<file path="src/rtl/switch_debouncer_pkg.sv">
// Shared types and board constants for the switch conditioning path.
// Optional feature macro: SWITCH_DEBOUNCER_GLITCH_COUNT_EN (glitch counter).
// Contents: channel count/indices, idle level, per-channel output bundle,
//           board debounce defaults and a saturating 16-bit adder.
package switch_debouncer_pkg;

    localparam int SW_NUM = 3;

    typedef logic [SW_NUM-1:0] SwitchPath;

    localparam int SW_IDX_CH = 0;
    localparam int SW_IDX_CE = 1;
    localparam int SW_IDX_CP = 2;

    localparam logic SW_IDLE_LEVEL = 1'b1;

    // Board values: 1 ms tick from a 100 MHz clk, 10-tick hold.
    localparam int DEBOUNCE_COUNT_DEF    = 10;
    localparam int DEBOUNCE_TICK_DIV_DEF = 100_000;

    typedef struct packed {
        logic level;
        logic press;
        logic rel;
    } sw_chan_t;

    function automatic logic [15:0] sat_add16(
        input logic [15:0] a,
        input logic [15:0] b
    );
        logic [16:0] s;
        s = {1'b0, a} + {1'b0, b};
        return s[16] ? 16'hFFFF : s[15:0];
    endfunction

endpackage

</file>
<file path="src/rtl/switch_debouncer_if.sv">
// Bundle between the switch pads and the IO controller.
// Optional feature macro: SWITCH_DEBOUNCER_GLITCH_COUNT_EN adds glitchCount.
// Signals: rawIn (pad levels), swLevel (clean level), swPress/swRelease
//          (one-cycle pulses), glitchCount (rejected bounces, optional).
// Modports: master = pad/consumer side, slave = debouncer side.
interface switch_debouncer_if
    import switch_debouncer_pkg::*;
#(
    parameter int NUM_SW = SW_NUM
);

    logic [NUM_SW-1:0] rawIn;
    logic [NUM_SW-1:0] swLevel;
    logic [NUM_SW-1:0] swPress;
    logic [NUM_SW-1:0] swRelease;
`ifdef SWITCH_DEBOUNCER_GLITCH_COUNT_EN
    logic [15:0]       glitchCount;
`endif

    modport master (
        output rawIn,
        input  swLevel,
        input  swPress,
`ifdef SWITCH_DEBOUNCER_GLITCH_COUNT_EN
        input  glitchCount,
`endif
        input  swRelease
    );

    modport slave (
        input  rawIn,
        output swLevel,
        output swPress,
`ifdef SWITCH_DEBOUNCER_GLITCH_COUNT_EN
        output glitchCount,
`endif
        output swRelease
    );

endinterface

</file>
<file path="src/rtl/switch_debouncer_channel.sv">
// One switch channel: synchroniser chain, stability counter, level, pulses.
// Ports: clk, rst (async, active-low), i_raw (pad), i_tick (shared tick),
//        o_chan (level/press/rel), o_reject (bounce rejected this cycle).
module switch_debounce_channel
    import switch_debouncer_pkg::*;
#(
    parameter int   SYNC_STAGES    = 2,
    parameter int   DEBOUNCE_COUNT = 4,
    parameter logic IDLE_LEVEL     = SW_IDLE_LEVEL
) (
    input  logic     clk,
    input  logic     rst,
    input  logic     i_raw,
    input  logic     i_tick,
    output sw_chan_t o_chan,
    output logic     o_reject
);

    localparam int            CW       = $clog2(DEBOUNCE_COUNT + 1);
    localparam logic [CW-1:0] CNT_LAST = CW'(DEBOUNCE_COUNT - 1);

    logic [SYNC_STAGES-1:0] r_sync;
    logic [CW-1:0]          r_cnt;
    logic                   r_level;
    logic                   r_press;
    logic                   r_release;

    logic w_synced;
    logic w_diff;
    logic w_accept;

    assign w_synced = r_sync[SYNC_STAGES-1];
    assign w_diff   = w_synced ^ r_level;
    assign w_accept = w_diff & i_tick & (r_cnt == CNT_LAST);

    // Plain flop chain, nothing between stages.
    always_ff @(posedge clk or negedge rst) begin
        if (!rst) begin
            r_sync <= {SYNC_STAGES{IDLE_LEVEL}};
        end else begin
            r_sync <= {r_sync[SYNC_STAGES-2:0], i_raw};
        end
    end

    // Agreement clears every cycle; only disagreement waits for a tick.
    always_ff @(posedge clk or negedge rst) begin
        if (!rst) begin
            r_cnt     <= '0;
            r_level   <= IDLE_LEVEL;
            r_press   <= 1'b0;
            r_release <= 1'b0;
        end else begin
            r_press   <= 1'b0;
            r_release <= 1'b0;
            priority case (1'b1)
                !w_diff: begin
                    r_cnt <= '0;
                end
                w_accept: begin
                    r_level   <= w_synced;
                    r_cnt     <= '0;
                    r_press   <= (w_synced != IDLE_LEVEL);
                    r_release <= (w_synced == IDLE_LEVEL);
                end
                i_tick: begin
                    r_cnt <= r_cnt + CW'(1);
                end
                default: begin
                end
            endcase
        end
    end

    assign o_reject     = (r_cnt != '0) & ~w_diff;
    assign o_chan.level = r_level;
    assign o_chan.press = r_press;
    assign o_chan.rel   = r_release;

endmodule

</file>
<file path="src/rtl/switch_debouncer.sv">
// Synchronise and debounce the CH/CE/CP switch pads for the IO controller.
// Optional feature macro: SWITCH_DEBOUNCER_GLITCH_COUNT_EN (glitchCount).
// Ports: clk, rst (async, active-low), sw_bus (slave): rawIn in,
//        swLevel/swPress/swRelease out, glitchCount out (optional).
module switch_debouncer
    import switch_debouncer_pkg::*;
#(
    parameter int   NUM_SW         = SW_NUM,
    parameter int   SYNC_STAGES    = 2,
    parameter int   DEBOUNCE_COUNT = 4,
    parameter int   TICK_DIV       = 1,
    parameter logic IDLE_LEVEL     = SW_IDLE_LEVEL
) (
    input  logic               clk,
    input  logic               rst,
    switch_debouncer_if.slave  sw_bus
);

    logic w_tick;

    generate
        if (TICK_DIV > 1) begin : g_presc
            localparam int            PW       = $clog2(TICK_DIV);
            localparam logic [PW-1:0] PRE_LAST = PW'(TICK_DIV - 1);

            logic [PW-1:0] r_pre;

            always_ff @(posedge clk or negedge rst) begin
                if (!rst) begin
                    r_pre <= '0;
                end else if (r_pre == PRE_LAST) begin
                    r_pre <= '0;
                end else begin
                    r_pre <= r_pre + PW'(1);
                end
            end

            assign w_tick = (r_pre == PRE_LAST);
        end else begin : g_nopresc
            assign w_tick = 1'b1;
        end
    endgenerate

    sw_chan_t          w_chan   [NUM_SW];
    logic [NUM_SW-1:0] w_level;
    logic [NUM_SW-1:0] w_press;
    logic [NUM_SW-1:0] w_release;
`ifdef SWITCH_DEBOUNCER_GLITCH_COUNT_EN
    logic [NUM_SW-1:0] w_reject;
`endif

    generate
        for (genvar g = 0; g < NUM_SW; g++) begin : g_ch
            switch_debounce_channel #(
                .SYNC_STAGES    (SYNC_STAGES),
                .DEBOUNCE_COUNT (DEBOUNCE_COUNT),
                .IDLE_LEVEL     (IDLE_LEVEL)
            ) u_ch (
                .clk      (clk),
                .rst      (rst),
                .i_raw    (sw_bus.rawIn[g]),
                .i_tick   (w_tick),
                .o_chan   (w_chan[g]),
`ifdef SWITCH_DEBOUNCER_GLITCH_COUNT_EN
                .o_reject (w_reject[g])
`else
                .o_reject ()
`endif
            );
        end
    endgenerate

    always_comb begin
        w_level   = '0;
        w_press   = '0;
        w_release = '0;
        for (int i = 0; i < NUM_SW; i++) begin
            w_level[i]   = w_chan[i].level;
            w_press[i]   = w_chan[i].press;
            w_release[i] = w_chan[i].rel;
        end
    end

    assign sw_bus.swLevel   = w_level;
    assign sw_bus.swPress   = w_press;
    assign sw_bus.swRelease = w_release;

`ifdef SWITCH_DEBOUNCER_GLITCH_COUNT_EN
    logic [15:0] w_rej_num;
    logic [15:0] r_glitch;

    // Several channels rejecting together add their count at once.
    always_comb begin
        w_rej_num = '0;
        for (int i = 0; i < NUM_SW; i++) begin
            w_rej_num = w_rej_num + 16'(w_reject[i]);
        end
    end

    always_ff @(posedge clk or negedge rst) begin
        if (!rst) begin
            r_glitch <= '0;
        end else begin
            r_glitch <= sat_add16(r_glitch, w_rej_num);
        end
    end

    assign sw_bus.glitchCount = r_glitch;
`endif

endmodule

</file>
<file path="src/flat_wrapper.sv">
// flat-port wrapper written by rule: the top's interface ports become plain ports
module switch_debouncer_flat import switch_debouncer_pkg::*;
#(
    parameter int   NUM_SW         = SW_NUM,
    parameter int   SYNC_STAGES    = 2,
    parameter int   DEBOUNCE_COUNT = 4,
    parameter int   TICK_DIV       = 1,
    parameter logic IDLE_LEVEL     = SW_IDLE_LEVEL
)
  (clk, rst, sw_bus_rawIn, sw_bus_swLevel, sw_bus_swPress, sw_bus_swRelease);
  switch_debouncer_if #(.NUM_SW(NUM_SW)) sw_bus_i ();
  input  logic clk;
  input  logic rst;
  input wire logic [$bits(sw_bus_i.rawIn)-1:0] sw_bus_rawIn;
  output wire logic [$bits(sw_bus_i.swLevel)-1:0] sw_bus_swLevel;
  output wire logic [$bits(sw_bus_i.swPress)-1:0] sw_bus_swPress;
  output wire logic [$bits(sw_bus_i.swRelease)-1:0] sw_bus_swRelease;
  assign sw_bus_i.rawIn = sw_bus_rawIn;
  assign sw_bus_swLevel = sw_bus_i.swLevel;
  assign sw_bus_swPress = sw_bus_i.swPress;
  assign sw_bus_swRelease = sw_bus_i.swRelease;
  switch_debouncer #(.NUM_SW(NUM_SW), .SYNC_STAGES(SYNC_STAGES), .DEBOUNCE_COUNT(DEBOUNCE_COUNT), .TICK_DIV(TICK_DIV), .IDLE_LEVEL(IDLE_LEVEL)) u_core (.clk(clk), .rst(rst), .sw_bus(sw_bus_i));
endmodule
</file>
<file path="config.mk">
export PLATFORM = ihp-sg13g2
export DESIGN_NAME = switch_debouncer_flat
export DESIGN_NICKNAME = d
export VERILOG_FILES = /design/src/rtl/switch_debouncer_pkg.sv /design/src/rtl/switch_debouncer_if.sv /design/src/rtl/switch_debouncer_channel.sv /design/src/rtl/switch_debouncer.sv /design/src/flat_wrapper.sv
export SDC_FILE = /design/constraint.sdc
export NUM_CORES = 1
export LEC_CHECK = 0
export BUFFER_PORTS_ARGS = -buffer_cell sg13g2_buf_1
export CORE_AREA = 20 20 83 86
export DETAILED_ROUTE_END_ITERATION = 8
export DIE_AREA = 0 0 103 106
export GPL_ROUTABILITY_DRIVEN = 0
export GPL_TIMING_DRIVEN = 0
export PLACE_DENSITY_LB_ADDON = 0.15
export SLEW_MARGIN = 25
export SYNTH_ARGS = -nofsm -noshare
export SYNTH_HDL_FRONTEND = slang
export SYNTH_SLANG_ARGS = --single-unit
</file>
<file path="constraint.sdc">
create_clock -name clk -period 0.8 [get_ports clk]
set_clock_uncertainty 0.05 [all_clocks]
set_input_delay 0.08 -clock clk [delete_from_list [all_inputs] [get_ports clk]]
set_output_delay 0.08 -clock clk [all_outputs]
set_load 0.01 [all_outputs]
</file>
* Word level (Yosys, flattened, before mapping)
Cells that the tools add are included.
Cells by class: add/subtract/negate cells 3, $mul 0, div/mod/pow operators 0, magnitude comparators 0, eq/ne operators 3, shift operators 0, mux-type cells 18, bitwise logic cells 9, reduce and logical (&&, ||, !) cells 3
Operators with widths (count):
- $mux 3 | 6
- $mux 1 | 12
- $add 3x1->3 const B | 3
- $eq 3x2->1 const B | 3
- $reduce_and 2->1 | 3
- $and 1x1->1 | 3
- $not 1->1 | 3
- $xor 1x1->1 | 3
Word-level totals: register bits 24, bits in latches 0, memory bits (writable) 0, memory bits (read-only) 0, bits of input ports 5, logic and storage cells 51, memories kept 0

* Logic depth before layout (Yosys ltp)
Gate-level depths: netlist of the first run.
depth in word-level cells 4, mapped depth 2, gate-level depth less buffers 2

* Hierarchy
Synthesis of the first run repeated with hierarchy kept, for this count alone.
Second synthesis, totals: cell total of the unflattened synthesis 85, area, all modules 1792.6 µm²
Modules (own cells, without submodules):
- switch_debounce_channel | instances 3, cells each 28, area each 595.1 µm², seq. area each 391.9 µm²
- switch_debouncer | instances 1, cells each 1, area each 7.3 µm², seq. area each 0.0 µm²

* Worst setup path after synthesis of the first run
No wires, ideal clock.
path kind flip-flop to flip-flop, start register u_core.g_ch[1].u_ch.r_cnt[0], end register u_core.g_ch[1].u_ch.r_level, arrival time 0.478 ns, data required time 0.632 ns, slack 0.154 ns, cell stages (with the launch flop) 3, buffers on the path 0, clock period less this slack 0.646 ns, path through dfrbpq_1 -> nand3b_1 -> mux2_1
On the way: word-level cells in the longest chain between the ends 3
Ends and longest elaborated chain:
- from (decl) | RTL line switch_debouncer_channel.sv:23 | logic [CW-1:0] r_cnt;
- from (signal assigned) | RTL line switch_debouncer_channel.sv:66 | r_cnt <= r_cnt + CW'(1);
- $eq 3x2->1 | RTL line switch_debouncer_channel.sv:34 | assign w_accept = w_diff & i_tick & (r_cnt == CNT_LAST);
- $and 1x1->1 | RTL line switch_debouncer_channel.sv:34
- $reduce_and 2->1 (no line)
- to (signal assigned) | RTL line switch_debouncer_channel.sv:60 | r_level <= w_synced;
- to (decl) | RTL line switch_debouncer_channel.sv:24 | logic r_level;
No other way between the ends. A chain may end at the register's enable or synchronous reset.

* Worst setup path after layout of the first run
start register u_core.g_ch[1].u_ch.r_level, end output sw_bus_swLevel[1]
RTL lines:
- to (decl) | RTL line flat_wrapper.sv:15 | output wire logic [$bits(sw_bus_i.swLevel)-1:0] sw_bus_swLevel;
No word-level cell between the ends.

==> summary.txt, run 1 <==
Status
  • Status: finished, final reports clean

Setup path
  • Max incr delay on CP: 0.21 ns
  • Crit-path max FO: 4
  • Worst path most repeated cell: buf_1
  • Slowest stage cell, crit path: dfrbpq_2
  • CP Cell Sequence: inv_1 > buf_1 > buf_1
  • Reg2reg end: u_core.g_ch[1].u_ch.r_level
  • Crit path kind: register to primary output
  • Critical Path End Type: primary output
  • Worst r2r path cells: 2
  • CP startpoint kind: register
  • CP required: 0.67 ns
  • Data arrival, critical path: 0.61 ns
  • R2r setup slk: 0.07 ns
  • Reg2reg start: u_core.g_ch[1].u_ch.r_cnt[0]

Floorplanning
  • Die height: 106 um
  • Top Ports: 14
  • Die ar.: 10,920 sq um
  • # Taps: 0
  • Site Rows: 16
  • Die X: 103 um
  • Initial Utilization: 43.41%
  • Core ar.: 3774 sq um

Yosys
  • Syn nets: 80
  • Synth warn: 1
  • Avg Inst Size Synth: 21.85 sq um
  • Register area share after synthesis: 71.76%
  • Synthesized area: 1638 sq um
  • Netlist cell types: 9
  • Cells after Synth: 75
  • Most area-hungry cell type in the Yosys netlist: dfrbpq_1
  • Top post-synthesis cells by area: dfrbpq_1 72%, xnor2_1 5.3%, nor3_1 5.0%
  • Post-synth top area share: 71.76%
  • Yosys reg bits: 24

Cells and area
  • Fin util: 49.38%
  • Most frequent cells in the layout: 25 x buf_1, 21 x dfrbpq_1, 12 x inv_1
  • Share of layout cells above drive strength 1: 9.000%
  • Commonest non-fill, non-tap cell in the layout: buf_1
  • # nets final: 107
  • Antenna diodes: 0
  • Layout Area Growth over Synthesis: 13.73%
  • Fillers: 207

Detailed routing
  • Vias per cell: 5.090
  • Residual DRC: 0
  • Routed Antenna Nets: 0
  • Drt first pass iters: 3
  • Initial DRC Count: 10
  • DRT Wirelength: 1980 um
  • Via count: 509
  • Average wire per standard cell: 19.80 um

Timing
  • Post-route minimum period: 0.7360 ns
  • Least-Margin Pin Slew: 0.2349 ns
  • Max-fanout violation count: 0
  • Achievable frequency: 1359 MHz
  • Max_slew headroom: 90.63%
  • Fin. max-slew vios: 0
  • Period utilization: 92.00%
  • Setup TNS: 0 ns
  • Final setup violation count: 0
  • Final Hold Viols: 0
  • RSZ-0062 raised after global routing: false
  • WHS: 0.1459 ns

GRT
  • Largest net degree at the start of global routing: 9
  • Initial antenna violation count: 0
  • GRT Util Overall: 2.996%
  • Grt total ovfl: 0
  • First-pass GRT wire length: 3348 um
  • Vias in the first global route: 539

Run
  • Max-cap violations: 0

Power
  • Power Dens Cells: 1517 nW/um^2
  • Peak supply drop: 14,290 uV
  • Pleak: 0.1291 uW

Placed design
  • Post-DP HPWL: 1457 um
  • # port buffers: 13

Clock tree
  • CTS Buf Count: 5
  • Total clock sinks: 24
  • Clock tree root driver cell: buf_2
  • Clock Latency Late Sink: 0.19 ns
  • CTS tree: done
  • Postcts setup bufs: 0
  • H-tree depth: 2
  • Clock transition at the registers of the reported paths: 0.06 ns
  • CTS max path bufs: 2

Min path
  • Hold_sp: u_core.g_ch[0].u_ch.r_sync[0]
  • Hold EP: u_core.g_ch[0].u_ch.r_sync[1]
  • Min-delay worst type: register to register
  • Hold Crit Depth: 0
==> worst max-delay path: cells and delay by family, from the launching register on <==
family	cells	cell delay [ns]
DFF	1	0.21
buffers and inverters	3	0.21
==> per-layer routing <==
layer   wire length (um)  global-route usage (%)
Metal2              1107                   7.448
Metal3               872                   4.905
Metal4                 0                       0
Metal5                 0                       0
==> logic make-up (layout without fill, tap and decap cells) <==
logic type | after synthesis | after routing | synth area share, %
flops | 24 | 24 | 71.76
simple gates | 21 | 21 | 11.63
buf+inv | 21 | 46 | 7.973
xor+xnor | 6 | 6 | 5.316
mux | 3 | 3 | 3.322
==> per-stage QoR <==
| step | power, uW | instance area (sq um) | std cells | setup WS (ns) |
|---|---|---|---|---|
| after floorplan | 2342 | 1638 | 75 | 0.1541 |
| after CTS | 2845 | 1856 | 100 | 0.007091 |
| after global routing | 2963 | 1863 | 100 | 0.006643 |
| after detailed placement | 2491 | 1762 | 92 | -0.006024 |
| final | 2826 | 1863 | 100 | 0.06401 |
| after global placement | 2470 | 1733 | 88 | -0.1366 |
==> flip-flops by register name, indices dropped and copies added (netlist names) <==
name and cells:
u_core.g_ch.u_ch.r_sync 6, u_core.g_ch.u_ch.r_release 3, u_core.g_ch.u_ch.r_level 3, u_core.g_ch.u_ch.r_cnt 9
u_core.g_ch.u_ch.r_press 3
==> cells in the mapped netlist <==
cell	instances
and2_1	3
nor2_1	6
dfrbpq_1	24
mux2_1	3
nor3_1	9
buf_1	9
inv_1	12
nand3b_1	3
xnor2_1	6
==> where the power goes <==
group / switching (uW) / internal, uW
registers: 125 / 1930
logic: 195 / 226
clock network: 223 / 125
==> worst max-delay path by stage <==
stage | end | slack, ns | startpoint | cells past startpoint
6_report | sw_bus_swLevel[1] | 0.06 | u_core.g_ch[1].u_ch.r_level | 3
5_1_grt | sw_bus_swLevel[1] | 0.007 | u_core.g_ch[1].u_ch.r_level | 3
3_5_place_dp | u_core.g_ch[0].u_ch.r_cnt[0] | -0.006 | rst | 3
4_1_cts | sw_bus_swLevel[1] | 0.007 | u_core.g_ch[1].u_ch.r_level | 3
2_1_floorplan | u_core.g_ch[1].u_ch.r_level | 0.15 | u_core.g_ch[1].u_ch.r_cnt[0] | 2
3_3_place_gp | u_core.g_ch[2].u_ch.r_release | -0.14 | rst | 1
==> area by class of cell <==
cell class              instances  area (sq um)  area share, %
repair buffers                 20         174.2          9.348
inverters                      12         65.32          3.505
clock buffers                   5         45.36          2.434
flip-flops and latches         24          1181          63.39
plain buffers                   9         65.32          3.505
multi-input cells              30         332.0          17.82
==> what timing repair did <==
action	CTS	global route
gates resized for setup	0	4
setup endpoints to repair	0	3
hold buffers	3	0
hold endpoints to repair	3	0
Note: power is estimated with default switching activity, not from simulation.
==> run 2: changes to the inputs <==
CTS_CLUSTER_DIAMETER = 150   (was not set)
REMOVE_ABC_BUFFERS = 1   (was not set)
==> run 2 against run 1 <==
Combinational power is 11% lower. Hold slack worse by 0.011 ns. Sequential share of layout area is 2.3 points higher. Register-to-register slack hardly changed. Clock-buffer cell count stayed put. Sequential power hardly changed. Highest routed layer unchanged. Routed wire length is 8.0% lower. Die area stayed put. Via count is 6.1% lower. Final area is 3.9% lower.
==> summary.txt, run 2 (synthesis results as in run 1) <==
Status
  • Status: finished, final reports clean

Clock tree
  • Post-cts sizing count: 0
  • CTS max path bufs: 2
  • Clock transition at the registers of the reported paths: 0.06 ns
  • Clock Latency Late Sink: 0.20 ns
  • Clock tree root driver cell: buf_2
  • Postcts setup bufs: 0
  • CTS Buf Count: 5
  • H-tree depth: 2
  • Total clock sinks: 24
  • CTS tree: done

Detailed routing
  • Residual DRC: 0
  • Average wire per standard cell: 20.01 um
  • Routed Antenna Nets: 0
  • Metal4 wire length: 0 um
  • Drt first pass iters: 4
  • Via count: 478
  • Initial DRC Count: 20
  • Metal3 wire length: 955 um
  • Metal2 WL: 865 um
  • DRT Wirelength: 1821 um
  • Vias per cell: 5.253

Timing
  • Period utilization: 91.68%
  • Setup ws final: 0.06658 ns
  • Least-Margin Pin Slew: 0.2259 ns
  • Final Hold Viols: 0
  • Max_slew headroom: 90.99%
  • Max-fanout violation count: 0
  • Achievable frequency: 1363 MHz
  • Final setup violation count: 0
  • WHS: 0.1354 ns
  • Fin. max-slew vios: 0
  • Post-route minimum period: 0.7334 ns
  • RSZ-0062 raised after global routing: false

Placed design
  • # port buffers: 13
  • Area after DPL: 1696 sq um
  • Post-place setup slack: 0.03732 ns
  • Placed cells: 83
  • Post-DP HPWL: 1301 um

GRT
  • Grt total ovfl: 0
  • Initial antenna violation count: 0
  • First-pass GRT wire length: 3038 um
  • GRT Util Overall: 2.774%
  • Largest net degree at the start of global routing: 9
  • Vias in the first global route: 538

Cells and area
  • Largest register by flop count: u_core.g_ch.u_ch.r_cnt
  • Antenna diodes: 0
  • Fin util: 47.45%
  • Max reg flops: 9
  • Fillers: 210
  • Non-filler instance count after layout: 91
  • Top Registers: u_core.g_ch.u_ch.r_cnt x9, u_core.g_ch.u_ch.r_sync x6
  • Commonest non-fill, non-tap cell in the layout: dfrbpq_1
  • # nets final: 98
  • Share of layout cells above drive strength 1: 5.495%
  • Post-route cell area: 1791 sq um
  • Most frequent cells in the layout: 24 x dfrbpq_1, 17 x buf_1, 12 x inv_1
  • Layout Area Growth over Synthesis: 9.302%

Floorplanning
  • Core ar.: 3774 sq um
  • # Taps: 0
  • Die height: 106 um
  • Top Ports: 14
  • Initial Utilization: 43.41%
  • Die X: 103 um
  • Die ar.: 10,920 sq um
  • Site Rows: 16

Power
  • Sequential power share: 73.5%
  • Clock network fraction of design power: 13.0%
  • Switching Fraction: 19.24%
  • Pleak: 0.1338 uW
  • Peak supply drop: 9738 uV
  • Power Dens Cells: 1546 nW/um^2
  • Int Power: 2236 uW
  • Psw: 532.8 uW
  • Comb pwr share: 13.5%

Setup path
  • Critical Path End Type: register
  • CP required: 0.84 ns
  • Worst r2r path cells: 2
  • Crit path kind: register to register
  • Crit-path max FO: 4
  • Reg2reg end: u_core.g_ch[1].u_ch.r_level
  • Reg2reg start: u_core.g_ch[1].u_ch.r_cnt[0]
  • CP startpoint kind: register
  • Data arrival, critical path: 0.77 ns
  • R2r setup slk: 0.07 ns

Min path
  • Min-delay worst type: input port to asynchronous set/reset pin

Run
  • Max-cap violations: 0
## run 2: cell types whose count changed in the layout (fill, tap and decap cells not counted), sizes merged
cell / delta
buf: -9
## run 2: worst max-delay path by stage
stage / start / cells after the start / endpoint
2_1_floorplan: u_core.g_ch[1].u_ch.r_cnt[0] / 2 / u_core.g_ch[1].u_ch.r_level
3_3_place_gp: rst / 1 / u_core.g_ch[0].u_ch.r_cnt[2]
3_5_place_dp: rst / 3 / u_core.g_ch[0].u_ch.r_cnt[1]
4_1_cts: u_core.g_ch[1].u_ch.r_cnt[0] / 2 / u_core.g_ch[1].u_ch.r_level
5_1_grt: u_core.g_ch[0].u_ch.r_cnt[0] / 2 / u_core.g_ch[0].u_ch.r_level
6_report: u_core.g_ch[1].u_ch.r_cnt[0] / 2 / u_core.g_ch[1].u_ch.r_level
## run 2: power by group through the flow
stage | Combinational [uW] | Clock, uW | Sequential [uW]
6_report | 374 | 359 | 2040
4_1_cts | 388 | 371 | 2040
3_5_place_dp | 372 | 0 | 2070
2_1_floorplan | 258 | 0 | 2050
5_1_grt | 425 | 413 | 2060
3_3_place_gp | 365 | 0 | 2060
## run 2: metrics by stage
stage | TNS [ns] | total power [uW]
detailed placement | 0 | 2445
global route | 0 | 2901
floorplan | 0 | 2309
CTS | 0 | 2798
finish | 0 | 2769
global placement | -3.335 | 2428
## run 2: final cells by class
cell class	instances	area, sq um	area share [%]
inverters	12	65.32	3.647
flip-flops and latches	24	1176	65.65
repair buffers	20	172.4	9.625
multi-input cells	30	332.0	18.54
clock buffers	5	45.36	2.533
## run 2: critical path: stages (launching register included)
cell      delay [ns]
dfrbpq_1        0.23
nand3b_1        0.17
mux2_1          0.17
## run 2: metal layers
metal   global-route usage, %  share of wire [%]
Metal2                  6.851                 48
Metal3                  4.575                 52
Metal4                      0                  0
Metal5                      0                  0
## run 2: timing repair
| item | in CTS | in global routing |
|---|---|---|
| endpoints found under the hold margin | 3 | 0 |
| setup endpoints to repair | 0 | 0 |
| hold buffers | 3 | 0 |
==> run 3: changes to the inputs <==
CORE_AREA = 18 18 81 84   (was 20 20 83 86)
DIE_AREA = 0 0 99 102   (was 0 0 103 106)
==> run 3 against run 2 <==
Register-to-register slack gained 0.02 ns. Sequential share of layout area unchanged. Clock-buffer cell count unchanged. Sequential cell count unchanged. Setup slack gained 0.015 ns. Sequential power barely moved. Global-route usage up 0.063 points. Hold slack gained 0.012 ns. Critical endpoint unchanged.
==> summary.txt, run 3 (synthesis results as in run 1) <==
Timing
  • WHS: 0.1472 ns
  • Post-route minimum period: 0.7183 ns
  • Setup ws final: 0.08170 ns
  • Final setup violation count: 0
  • RSZ-0062 raised after global routing: false
  • Max_slew headroom: 91.62%
  • Fin. max-slew vios: 0
  • Final Hold Viols: 0
  • Period utilization: 89.79%
  • Setup TNS: 0 ns
  • Achievable frequency: 1392 MHz
  • Max-fanout violation count: 0
  • Least-Margin Pin Slew: 0.2102 ns

Cells and area
  • Share of layout cells above drive strength 1: 5.495%
  • Fin util: 44.66%
  • Top Registers: u_core.g_ch.u_ch.r_cnt x9, u_core.g_ch.u_ch.r_sync x6
  • Fillers: 235
  • Commonest non-fill, non-tap cell in the layout: dfrbpq_1
  • Largest register by flop count: u_core.g_ch.u_ch.r_cnt
  • Antenna diodes: 0
  • Most frequent cells in the layout: 24 x dfrbpq_1, 17 x buf_1, 12 x inv_1
  • Layout Area Growth over Synthesis: 9.302%
  • Max reg flops: 9
  • # nets final: 98

Floorplanning
  • Die ar.: 10,100 sq um
  • # Taps: 0
  • Initial Utilization: 40.86%
  • Top Ports: 14
  • Die X: 99 um
  • Die height: 102 um
  • Site Rows: 17
  • Core ar.: 4010 sq um

Clock tree
  • Total clock sinks: 24
  • Clock tree root driver cell: buf_2
  • CTS max path bufs: 2
  • Clock transition at the registers of the reported paths: 0.06 ns
  • Postcts setup bufs: 0
  • CTS Buf Count: 5
  • CTS tree: done
  • Clock Latency Late Sink: 0.19 ns
  • H-tree depth: 2

Placed design
  • Post-DP HPWL: 1275 um
  • # port buffers: 13
  • Post-place setup slack: 0.02969 ns

Detailed routing
  • Average wire per standard cell: 18.60 um
  • Drt first pass iters: 2
  • Metal2 WL: 866 um
  • DRT Wirelength: 1693 um
  • Via count: 459
  • Metal3 wire length: 826 um
  • Metal4 wire length: 0 um
  • Routed Antenna Nets: 0
  • Vias per cell: 5.044
  • Residual DRC: 0
  • Initial DRC Count: 10

Power
  • Design Power: 2751 uW
  • Switching Fraction: 18.67%
  • Sequential power share: 74.2%
  • Clock network fraction of design power: 12.5%
  • Power Dens Cells: 1536 nW/um^2
  • Pleak: 0.1472 uW
  • Comb pwr share: 13.3%
  • Peak supply drop: 8189 uV
  • Int Power: 2237 uW
  • Psw: 513.8 uW

Status
  • Status: finished, final reports clean

Setup path
  • Crit-path max FO: 4
  • Critical Path Source: u_core.g_ch[1].u_ch.r_cnt[0]
  • Data arrival, critical path: 0.74 ns
  • Reg2reg start: u_core.g_ch[1].u_ch.r_cnt[0]
  • Crit path kind: register to register
  • Critical Path End Type: register
  • CP startpoint kind: register
  • CP required: 0.83 ns

GRT
  • Metal2 usage: 6.629%
  • Vias in the first global route: 520
  • First-pass GRT wire length: 2930 um
  • Initial antenna violation count: 0
  • Largest net degree at the start of global routing: 9
  • GRT Util Overall: 2.837%
  • Metal3 Track Usage GR: 4.868%
  • GRT Max-Usage Layer: Metal2
  • Grt total ovfl: 0
  • Metal4 global-route usage: 0%

Min path
  • Hold_sp: u_core.g_ch[0].u_ch.r_sync[0]
  • Min-delay worst type: register to register

Run
  • Max-cap violations: 0
-- run 3: cell counts in the layout (fill, tap and decap cells not counted) --
No cell type changed its count.
-- run 3: through the flow --
stage | cell area [sq um] | std cells
2_1_floorplan | 1573 | 66
3_3_place_gp | 1667 | 79
3_5_place_dp | 1696 | 83
4_1_cts | 1791 | 91
5_1_grt | 1791 | 91
6_report | 1791 | 91
-- run 3: layout make-up --
type | instances | area (sq um) | area share, %
flip-flops and latches | 24 | 1176 | 65.65
multi-input cells | 30 | 332.0 | 18.54
repair buffers | 20 | 172.4 | 9.625
inverters | 12 | 65.32 | 3.647
clock buffers | 5 | 45.36 | 2.533
-- run 3: critical path: stages (launching register included) --
cell and delay [ns]:
dfrbpq_1 0.23, nand3b_1 0.16, mux2_1 0.16
-- run 3: what timing repair did --
item | in CTS | in global routing
gates resized for setup | 0 | 0
endpoints found under the hold margin | 3 | 0
hold buffers | 3 | 0
-- run 3: path summary, 6_finish.rpt --
kind	endpoint	slack [ns]	depth (start not counted)
worst max-delay path	u_core.g_ch[1].u_ch.r_level	0.08	2
worst min-delay path	u_core.g_ch[0].u_ch.r_sync[1]	0.15	0
worst max register to register	u_core.g_ch[1].u_ch.r_level	0.08	2
worst min register to register	u_core.g_ch[0].u_ch.r_sync[1]	0.15	0
max in group asynchronous	u_core.g_ch[0].u_ch.r_level	0.26	3
min in group asynchronous	u_core.g_ch[2].u_ch.r_release	0.16	2
-- run 3: power by group through the flow --
| stage | Sequential, uW | Combinational, uW | Clock [uW] |
|---|---|---|---|
| floorplan | 2050 | 258 | 0 |
| global placement | 2060 | 361 | 0 |
| detailed placement | 2070 | 369 | 0 |
| CTS | 2040 | 380 | 365 |
| global route | 2060 | 417 | 402 |
| finish | 2040 | 367 | 343 |
-- run 3: metal layers --
layer	vias to the layer above	part of all wire, %
Metal1	276	-
Metal2	183	51
Metal5	-	0
Metal3	0	49
Metal4	0	0
